## config.mk

```make
export PLATFORM = asap7
export DESIGN_NAME = xbi_usr_pkt_writer
export DESIGN_NICKNAME = d
export VERILOG_FILES = /design/src/rtl/xbi_usr_pkt_writer.sv
export SDC_FILE = /design/constraint.sdc
export NUM_CORES = 1
export LEC_CHECK = 0
export ABC_CLOCK_PERIOD_IN_PS = 415
export BUFFER_PORTS_ARGS = -buffer_cell BUFx2_ASAP7_75t_R
export CAP_MARGIN = 20
export CORE_UTILIZATION = 49
export CORNER = WC
export CTS_CLUSTER_SIZE = 12
export DETAILED_ROUTE_END_ITERATION = 7
export GPL_ROUTABILITY_DRIVEN = 0
export PLACE_DENSITY = 0.78
export SYNTH_ARGS = -nofsm -noshare
export SYNTH_HDL_FRONTEND = slang
export SYNTH_SLANG_ARGS = --single-unit
```

## constraint.sdc

```tcl
# times in ps, capacitances in fF
create_clock -name clk_usr -period 415 [get_ports clk_usr]
set_input_delay 83 -clock clk_usr [delete_from_list [all_inputs] [get_ports clk_usr]]
set_output_delay 83 -clock clk_usr [all_outputs]
set_load 2 [all_outputs]
```

## src/rtl/xbi_usr_pkt_writer.sv

```systemverilog
// User-side packetizer for the 16-bit crossbar interface write port.
// Optional max-length truncation is built when XBI_USR_LEN_CHECK_EN is defined.
module xbi_usr_pkt_writer #(
  parameter int VC0_MAX_WORDS = 12,
  parameter int VC1_MAX_WORDS = 64,
  parameter int VC2_MAX_WORDS = 64
) (
  input  logic        clk_usr,
  input  logic        rst_usr_n,
  input  logic        i_valid,
  input  logic [1:0]  i_vc,
  input  logic [15:0] i_data,
  input  logic        i_last,
  output logic        o_ready,
  input  logic [2:0]  i_nout_full,
  output logic [2:0]  o_nout_enq,
  output logic [5:0]  o_nout_offset,
  output logic        o_nout_eop,
  output logic [15:0] o_nout_data,
  output logic        o_err_len,
  output logic        o_err_vc,
  output logic        o_busy
);

  typedef enum logic [1:0] {IDLE, STREAM, DROP} state_t;

  state_t      state_q, state_d;
  logic [6:0]  cnt_q, cnt_d;
  logic [1:0]  cur_vc_q, cur_vc_d;
  logic        gap_q;
  logic [1:0]  last_vc_q;

  logic        vld_p0;
  logic [1:0]  vc_p0;
  logic [5:0]  off_p0;
  logic        eop_p0;
  logic        err_len_p0, err_vc_p0;
  logic [3:0]  full_pad;
  logic        vc_ill, can_start, accept;

  logic [2:0]  enq_p1;
  logic [5:0]  off_p1;
  logic        eop_p1;
  logic [15:0] data_p1;
  logic        err_len_p1, err_vc_p1;

`ifdef XBI_USR_LEN_CHECK_EN
  function automatic logic [6:0] max_words(input logic [1:0] vc);
    case (vc)
      2'd0:    return 7'(VC0_MAX_WORDS);
      2'd1:    return 7'(VC1_MAX_WORDS);
      default: return 7'(VC2_MAX_WORDS);
    endcase
  endfunction
`else
  logic len_cfg_unused;
  assign len_cfg_unused = ^{cnt_q[6], 7'(VC0_MAX_WORDS), 7'(VC1_MAX_WORDS), 7'(VC2_MAX_WORDS)};
`endif

  always_comb begin
    full_pad   = {1'b0, i_nout_full};
    vc_ill     = (i_vc == 2'd3);
    // Same-VC start is held off one cycle after eop until the full flag catches up.
    can_start  = !vc_ill && !full_pad[i_vc] && !(gap_q && (i_vc == last_vc_q));
    o_ready    = (state_q == IDLE) ? (can_start || vc_ill) : 1'b1;
    accept     = i_valid && o_ready;
    state_d    = state_q;
    cnt_d      = cnt_q;
    cur_vc_d   = cur_vc_q;
    vld_p0     = 1'b0;
    vc_p0      = cur_vc_q;
    off_p0     = 6'd0;
    eop_p0     = 1'b0;
    err_len_p0 = 1'b0;
    err_vc_p0  = 1'b0;
    case (state_q)
      IDLE: begin
        if (accept) begin
          if (vc_ill) begin
            err_vc_p0 = 1'b1;
            if (!i_last) state_d = DROP;
          end else begin
            vld_p0   = 1'b1;
            vc_p0    = i_vc;
            eop_p0   = i_last;
            cur_vc_d = i_vc;
            cnt_d    = 7'd1;
            if (!i_last) state_d = STREAM;
          end
        end
      end
      STREAM: begin
        if (accept) begin
          vld_p0 = 1'b1;
          off_p0 = cnt_q[5:0];
          cnt_d  = cnt_q + 7'd1;
          if (i_last) begin
            eop_p0  = 1'b1;
            state_d = IDLE;
          end
`ifdef XBI_USR_LEN_CHECK_EN
          else if (cnt_q == max_words(cur_vc_q) - 7'd1) begin
            eop_p0     = 1'b1;
            err_len_p0 = 1'b1;
            state_d    = DROP;
          end
`endif
        end
      end
      DROP: begin
        if (accept && i_last) state_d = IDLE;
      end
      default: state_d = IDLE;
    endcase
  end

  // ---- p0 -> p1 register boundary: write port and error pulses ----
  always_ff @(posedge clk_usr or negedge rst_usr_n) begin
    if (!rst_usr_n) begin
      state_q    <= IDLE;
      cnt_q      <= 7'd0;
      cur_vc_q   <= 2'd0;
      gap_q      <= 1'b0;
      last_vc_q  <= 2'd0;
      enq_p1     <= 3'd0;
      off_p1     <= 6'd0;
      eop_p1     <= 1'b0;
      data_p1    <= 16'd0;
      err_len_p1 <= 1'b0;
      err_vc_p1  <= 1'b0;
    end else begin
      state_q    <= state_d;
      cnt_q      <= cnt_d;
      cur_vc_q   <= cur_vc_d;
      gap_q      <= eop_p0;
      if (eop_p0) last_vc_q <= vc_p0;
      enq_p1     <= vld_p0 ? (3'b001 << vc_p0) : 3'b000;
      eop_p1     <= eop_p0;
      err_len_p1 <= err_len_p0;
      err_vc_p1  <= err_vc_p0;
      if (vld_p0) begin
        off_p1  <= off_p0;
        data_p1 <= i_data;
      end
    end
  end

  assign o_nout_enq    = enq_p1;
  assign o_nout_offset = off_p1;
  assign o_nout_eop    = eop_p1;
  assign o_nout_data   = data_p1;
  assign o_err_len     = err_len_p1;
  assign o_err_vc      = err_vc_p1;
  assign o_busy        = (state_q != IDLE);

endmodule

```

==> impl_metrics.toml, run 1 <==
[critical_path]
path_cells = "XNOR2x1 > OR5x1 > OA31x2 > BUFx2 > NAND2x2 > BUFx6f > OAI21x1 > OA211x2"
crit_cells = 8
critPathSlowestCell = "DFFASRHQNx1"
r2r_end = "cnt_q[2]"
startpoint_type = "register"
critPathRequiredTime_ps = 487
cp.arrival_ps = 561
critical_path.top_delay_family = "simple AND/OR/NAND/NOR gates"
r2r_slack_ps = -74
cp_max_fo = 8
worstSetupPathType = "reg2reg"
r2r-start = "last_vc_q[1]"
slowest_delay_ps = 111
crit_buf_inv = 2
r2r.worst_path.cells = 8
critical_path.endpoint_type = "register"

[floorplan]
die_x_um = 9.59
rows = 27
core-area_um2 = 55.1
initial_core_util_pct = 51.3
die_y_um = 9.59
io_pins = 55
die_area_um2 = 92.0

[routing]
drt_iter0_markers = 71
via_per_inst = 5.73
vias = 2121
drc_errors = 0
postRouteAntennaNets = 0
wl_um = 527
first_pass_iters = 3
wl_per_cell_um = 1.42

[worst_hold_path]
holdPathStages = 2
worstHoldStart = "i_data[9]"
min_to = "o_nout_data[9]"
hold_path_class = "in2reg"

[cts]
numCtsBuffers = 5
clk_latency_ps = 77
ctsHtreeMaxLevel = 2
clk_pin_slew_ps = 53
cts_tree = "built"
clkSinkCount = 39
cts_buffer_depth = 2
clock-root-buffer = "BUFx2"
hold_buffers = 0

[layout]
fin_cells = 370
nets = 341
final_layout_size_suffix_gt1_share_pct = 39.6
syn_to_final_growth_pct = 35.1
fin_area_um2 = 38.2
final_util_pct = 69.3
antenna_cells = 0

[place]
dpl-instance-area_um2 = 36.6
place_inst = 356
port_buffers = 53
dp_hpwl_um = 412

[sta]
tightestPinTransition_ps = 256
skew_ps = 7.65
fmax_mhz = 2040
fin_crit_sh_pct = 118
slew_violations = 0
slew_headroom_pct = 20.1
period_minus_slack_ps = 489
setup_ws_ps = -74.1
final-hold-violation-count = 0
rsz0062_at_grt = "true"
whs_ps = 30.0
setup_viol = 39

[global_route]
groute.usage.overall_pct = 7.64
overflow = 0
first_global_vias = 2124
grt_max_degree = 40
grt_pass1_wl_um = 882

[job]
drv_cap = 0

[power_and_ir_drop]
leakagePower_uw = 0.365
p_per_area_mw_per_mm2 = 10300
peakVddDrop_mv = 2.60

[logic_synthesis]
ys_seq_area_share_pct = 52.3
synth-async-reset-ratio_pct = 100
synth_top_area_share_pct = 52.3
synth_most_common_cell = "DFFASRHQNx1"
yosys_warnings = 1
synth-main-ff-cell = "DFFASRHQNx1"
syn-cell-area_um2 = 28.3
postSynthCellCount = 196
ys_ff_latch = 39
synth_common_cells = "DFFASRHQNx1 (39), INVx1 (37), AND3x1 (23)"
yosysTopAreaCell = "DFFASRHQNx1"
synth_area_per_cell_um2 = 0.144
ys_types = 30
yosys-top-cells-area = "DFFASRHQNx1 (52%), AND3x1 (7.1%), INVx1 (5.7%), AO21x1 (5.6%), OAI21x1 (3.7%)"

[status]
failed_checks = "negative setup slack"
status = "finished with violations"
==> routing by layer <==
layer  vias to the layer above  GRT usage (%)  routed length [µm]
M3                         137           16.3                 272
M6                           0              0                   0
M5                           0           2.53                  24
M2                        1128           15.6                 175
M4                          32           2.78                  54
M1                         824              -                   -
M7                           -              0                   0
==> kinds of logic (layout without fill, tap and decap cells) <==
family / after synthesis / in the layout / share of synthesized area (%)
other: 2 / 40 / 0.310
buffers and inverters: 51 / 133 / 9.75
and+or+nand+nor: 54 / 54 / 18.0
xor gates and xnor gates: 3 / 3 / 1.75
DFF: 39 / 39 / 52.3
AOI/OAI and AO/OA: 47 / 47 / 17.9
==> sequential cells by signal, indices dropped and copies added (netlist names) <==
signal / count
cur_vc_q: 2
last_vc_q: 2
o_err_vc: 1
o_nout_eop: 1
o_nout_enq: 3
o_nout_data: 16
cnt_q: 6
o_nout_offset: 6
state_q: 2
==> cell type report <==
| type | instances | area, µm² |
|---|---|---|
| clock buffers | 7 | 0.744 |
| fillers | 321 | 16.9 |
| inverters | 39 | 1.78 |
| multi-input cells | 104 | 10.6 |
| flip-flops and latches | 39 | 14.8 |
| well taps | 54 | 1.57 |
| tie cells | 40 | 1.75 |
| repair buffers | 87 | 6.90 |
==> power breakdown <==
part	switching (µW)	leakage [µW]	internal, µW	total, µW
Combinational	97.9	0.267	103	202
Clock	26.6	0.0123	23.9	50.4
Sequential	16.6	0.0861	125	142
==> worst reg2reg max path, stage by stage, from the launching register on <==
cell	delay, ps
DFFASRHQNx1	111
XNOR2x1	40
OR5x1	72
OA31x2	48
BUFx2	49
NAND2x2	50
BUFx6f	43
OAI21x1	13
OA211x2	57
==> what timing repair did <==
| action | 4_1_cts | 5_1_grt |
|---|---|---|
| setup buffers | 4 | 1 |
| gates resized for setup | 11 | 1 |
| pin swaps | 3 | 1 |
| gates cloned | 2 | 0 |
| endpoints found under the hold margin | 0 | 0 |
| endpoints found under the setup margin | 38 | 39 |
==> worst max-delay path by stage <==
stage                 startpoint        endpoint  slack, ps
global placement         i_vc[0]  o_nout_data[5]        -61
floorplan             state_q[1]        cnt_q[1]        -47
global route          state_q[1]         o_ready        -85
detailed placement       i_vc[0]  o_nout_data[1]        -68
finish              last_vc_q[1]        cnt_q[2]        -74
CTS                 last_vc_q[1]         o_ready        -72
==> cell usage in the layout (no fill, tap or decap), types with 5 or more instances in the layout <==
cell	instances
OA21x2	8
TIEHIx1	39
AND3x1	23
BUFx6f	6
OA211x2	5
OR3x1	7
AO21x1	18
BUFx2	78
OAI21x1	9
DFFASRHQNx1	39
NAND2x1	7
INVx1	37
BUFx3	8
==> metrics by stage <==
| stage | setup TNS, ps | setup slack [ps] | total power [µW] |
|---|---|---|---|
| after floorplan | -1206 | -47.2 | 280 |
| after global placement | -1924 | -61.1 | 332 |
| after detailed placement | -2072 | -68.2 | 335 |
| after CTS | -1988 | -72.2 | 394 |
| after global routing | -2485 | -85.0 | 410 |
| final | -2089 | -74.1 | 394 |
No activity file was read; power rests on OpenSTA's default activity.
==> run 2, diff against run 1 <==
--- a/config.mk
+++ b/config.mk
@@ -8,12 +8,14 @@
 export ABC_CLOCK_PERIOD_IN_PS = 415
 export BUFFER_PORTS_ARGS = -buffer_cell BUFx2_ASAP7_75t_R
 export CAP_MARGIN = 20
-export CORE_UTILIZATION = 49
+export CELL_PAD_IN_SITES_DETAIL_PLACEMENT = 1
+export CELL_PAD_IN_SITES_GLOBAL_PLACEMENT = 2
+export CORE_UTILIZATION = 31
 export CORNER = WC
 export CTS_CLUSTER_SIZE = 12
 export DETAILED_ROUTE_END_ITERATION = 7
 export GPL_ROUTABILITY_DRIVEN = 0
-export PLACE_DENSITY = 0.78
+export PLACE_DENSITY_LB_ADDON = 0.1
 export SYNTH_ARGS = -nofsm -noshare
 export SYNTH_HDL_FRONTEND = slang
 export SYNTH_SLANG_ARGS = --single-unit
==> run 2 against run 1 <==
Effect of this change:
- global-route usage decreased by 1.8 points
- first-iteration DRC count decreased by 34%
- core utilization decreased by 24 points
- sequential share of layout area decreased by 2.0 points
- clock skew increased by 1.0 ps
- die area increased by 45%
- the flow still finishes with violations (negative setup slack)
- largest power group unchanged
- design area increased by 5.4%
- via count unchanged
- register-to-register slack got worse by 4 ps
- clock power increased by 7.1%
- flip-flop and latch count unchanged
- non-clock buffer count increased by 7
==> impl_metrics.toml, run 2 (synthesized netlist as in run 1, its figures left out) <==
[status]
status = "finished with violations"
failed_checks = "negative setup slack"

[cts]
ctsHtreeMaxLevel = 2
cts_buffer_depth = 2
cts_tree = "built"
clk_latency_ps = 79
clock-root-buffer = "BUFx2"
numCtsBuffers = 5
clk_pin_slew_ps = 59
hold_buffers = 0
clkSinkCount = 39

[layout]
fin_area_um2 = 40.2
syn_to_final_growth_pct = 42.4
fillers = 599
largest_reg_flops = 16
nets = 348
final_common_cell = "BUFx2"
mostFrequentLayoutCells = "BUFx2 (74), DFFASRHQNx1 (39), TIEHIx1 (39), INVx1 (37), AND3x1 (23)"
final_layout_size_suffix_gt1_share_pct = 41.7
antenna_cells = 0

[sta]
skew_ps = 8.69
fin_crit_sh_pct = 119
whs_ps = 15.1
finalSetupTns_ps = -2186
final-hold-violation-count = 0
period_minus_slack_ps = 493
slew_violations = 0
slew_headroom_pct = 51.1
tightestPinTransition_ps = 156
rsz0062_at_grt = "true"
fmax_mhz = 2030
setup_viol = 39
setup_ws_ps = -78.1

[routing]
drt-m2-wl_um = 232
drt_iter0_markers = 47
wl_um = 621
wl_per_cell_um = 1.58
drc_errors = 0
via_per_inst = 5.38
postRouteAntennaNets = 0
dr_wl_m4_um = 46
vias = 2121
wl_m3_um = 313
first_pass_iters = 2

[critical_path]
cp.arrival_ps = 544
slowest_delay_ps = 114
critPathRequiredTime_ps = 466
critical_path.endpoint_type = "register"
cp_max_fo = 6
startpoint = "last_vc_q[1]"
r2r-start = "last_vc_q[1]"
worstSetupPathType = "reg2reg"
critical_path.top_delay_family = "simple AND/OR/NAND/NOR gates"
path_cells = "XNOR2x1 > OR5x1 > OA31x2 > BUFx3 > BUFx6f > AND2x4 > NAND2x2 > INVx3 > OR2x2 > OAI21x1"
crit_buf_inv = 3
startpoint_type = "register"
critPathSlowestCell = "DFFASRHQNx1"

[floorplan]
initial_core_util_pct = 31.5
die_area_um2 = 133
io_pins = 55
die_x_um = 11.5
rows = 35
die_y_um = 11.5
core-area_um2 = 89.8

[power_and_ir_drop]
p_per_area_mw_per_mm2 = 10300
peakVddDrop_mv = 2.78
leakagePower_uw = 0.403
finalPower_uw = 414

[place]
dpl-instance-area_um2 = 37.7
dp_hpwl_um = 473
port_buffers = 53
post-place-ws_ps = -69.4

[global_route]
grt_max_degree = 24
overflow = 0
first_global_vias = 2228
groute.usage.overall_pct = 5.88
grt_pass1_wl_um = 1010

[worst_hold_path]
hold_path_class = "in2async"

[job]
drv_cap = 0
run 2: changes by cell type in the layout (fill, tap and decap cells not counted), sizes merged:
| cell | change |
|---|---|
| INV | +1 |
| BUF | +7 |
run 2: through the flow:
| step | utilization (%) | cells |
|---|---|---|
| 2_1_floorplan | - | 234 |
| 3_3_place_gp | 42.0 | 376 |
| 3_5_place_dp | 42.0 | 376 |
| 4_1_cts | 43.1 | 386 |
| 5_1_grt | 44.8 | 394 |
| 6_report | 44.8 | 394 |
run 2: layout make-up:
cell class / count / area (µm²) / share of cell area, %
flip-flops and latches: 39 / 14.8 / 36.8
inverters: 39 / 1.78 / 4.42
tie cells: 40 / 1.75 / 4.35
clock inverters: 1 / 0.0729 / 0.181
clock buffers: 7 / 0.744 / 1.85
well taps: 70 / 2.04 / 5.07
repair buffers: 94 / 8.18 / 20.3
multi-input cells: 104 / 10.9 / 27.0
run 2: metal layers:
metal	vias to the layer above	global-route usage, %	share of wire (%)
M1	839	-	-
M2	1167	11.9	37
M3	85	12.5	50
M6	0	0	0
M5	0	2.06	4.3
M4	30	2.17	7.4
M7	-	0	0
run 2: worst paths after layout:
check / to / slack (ps) / depth (start not counted)
max in group asynchronous: cur_vc_q[0] / 267 / 2
min in group clk_usr: o_nout_data[11] / 27 / 2
setup reg to reg: last_vc_q[0] / -78 / 10
hold reg to reg: o_nout_offset[1] / 79 / 1
hold / removal: o_nout_data[15] / 15 / 1
setup / recovery: last_vc_q[0] / -78 / 10
run 2: repair_timing:
action | in CTS | in global routing
setup buffers | 2 | 8
cloned | 0 | 1
pin swaps | 3 | 31
resized for setup | 4 | 27
endpoints found under the setup margin | 39 | 39
run 2: report_power, final:
part / internal (µW) / total [µW] / switching (µW)
clock network: 24.8 / 54.0 / 29.2
registers: 125 / 141 / 15.8
logic: 116 / 218 / 102
total: 266 / 414 / 147
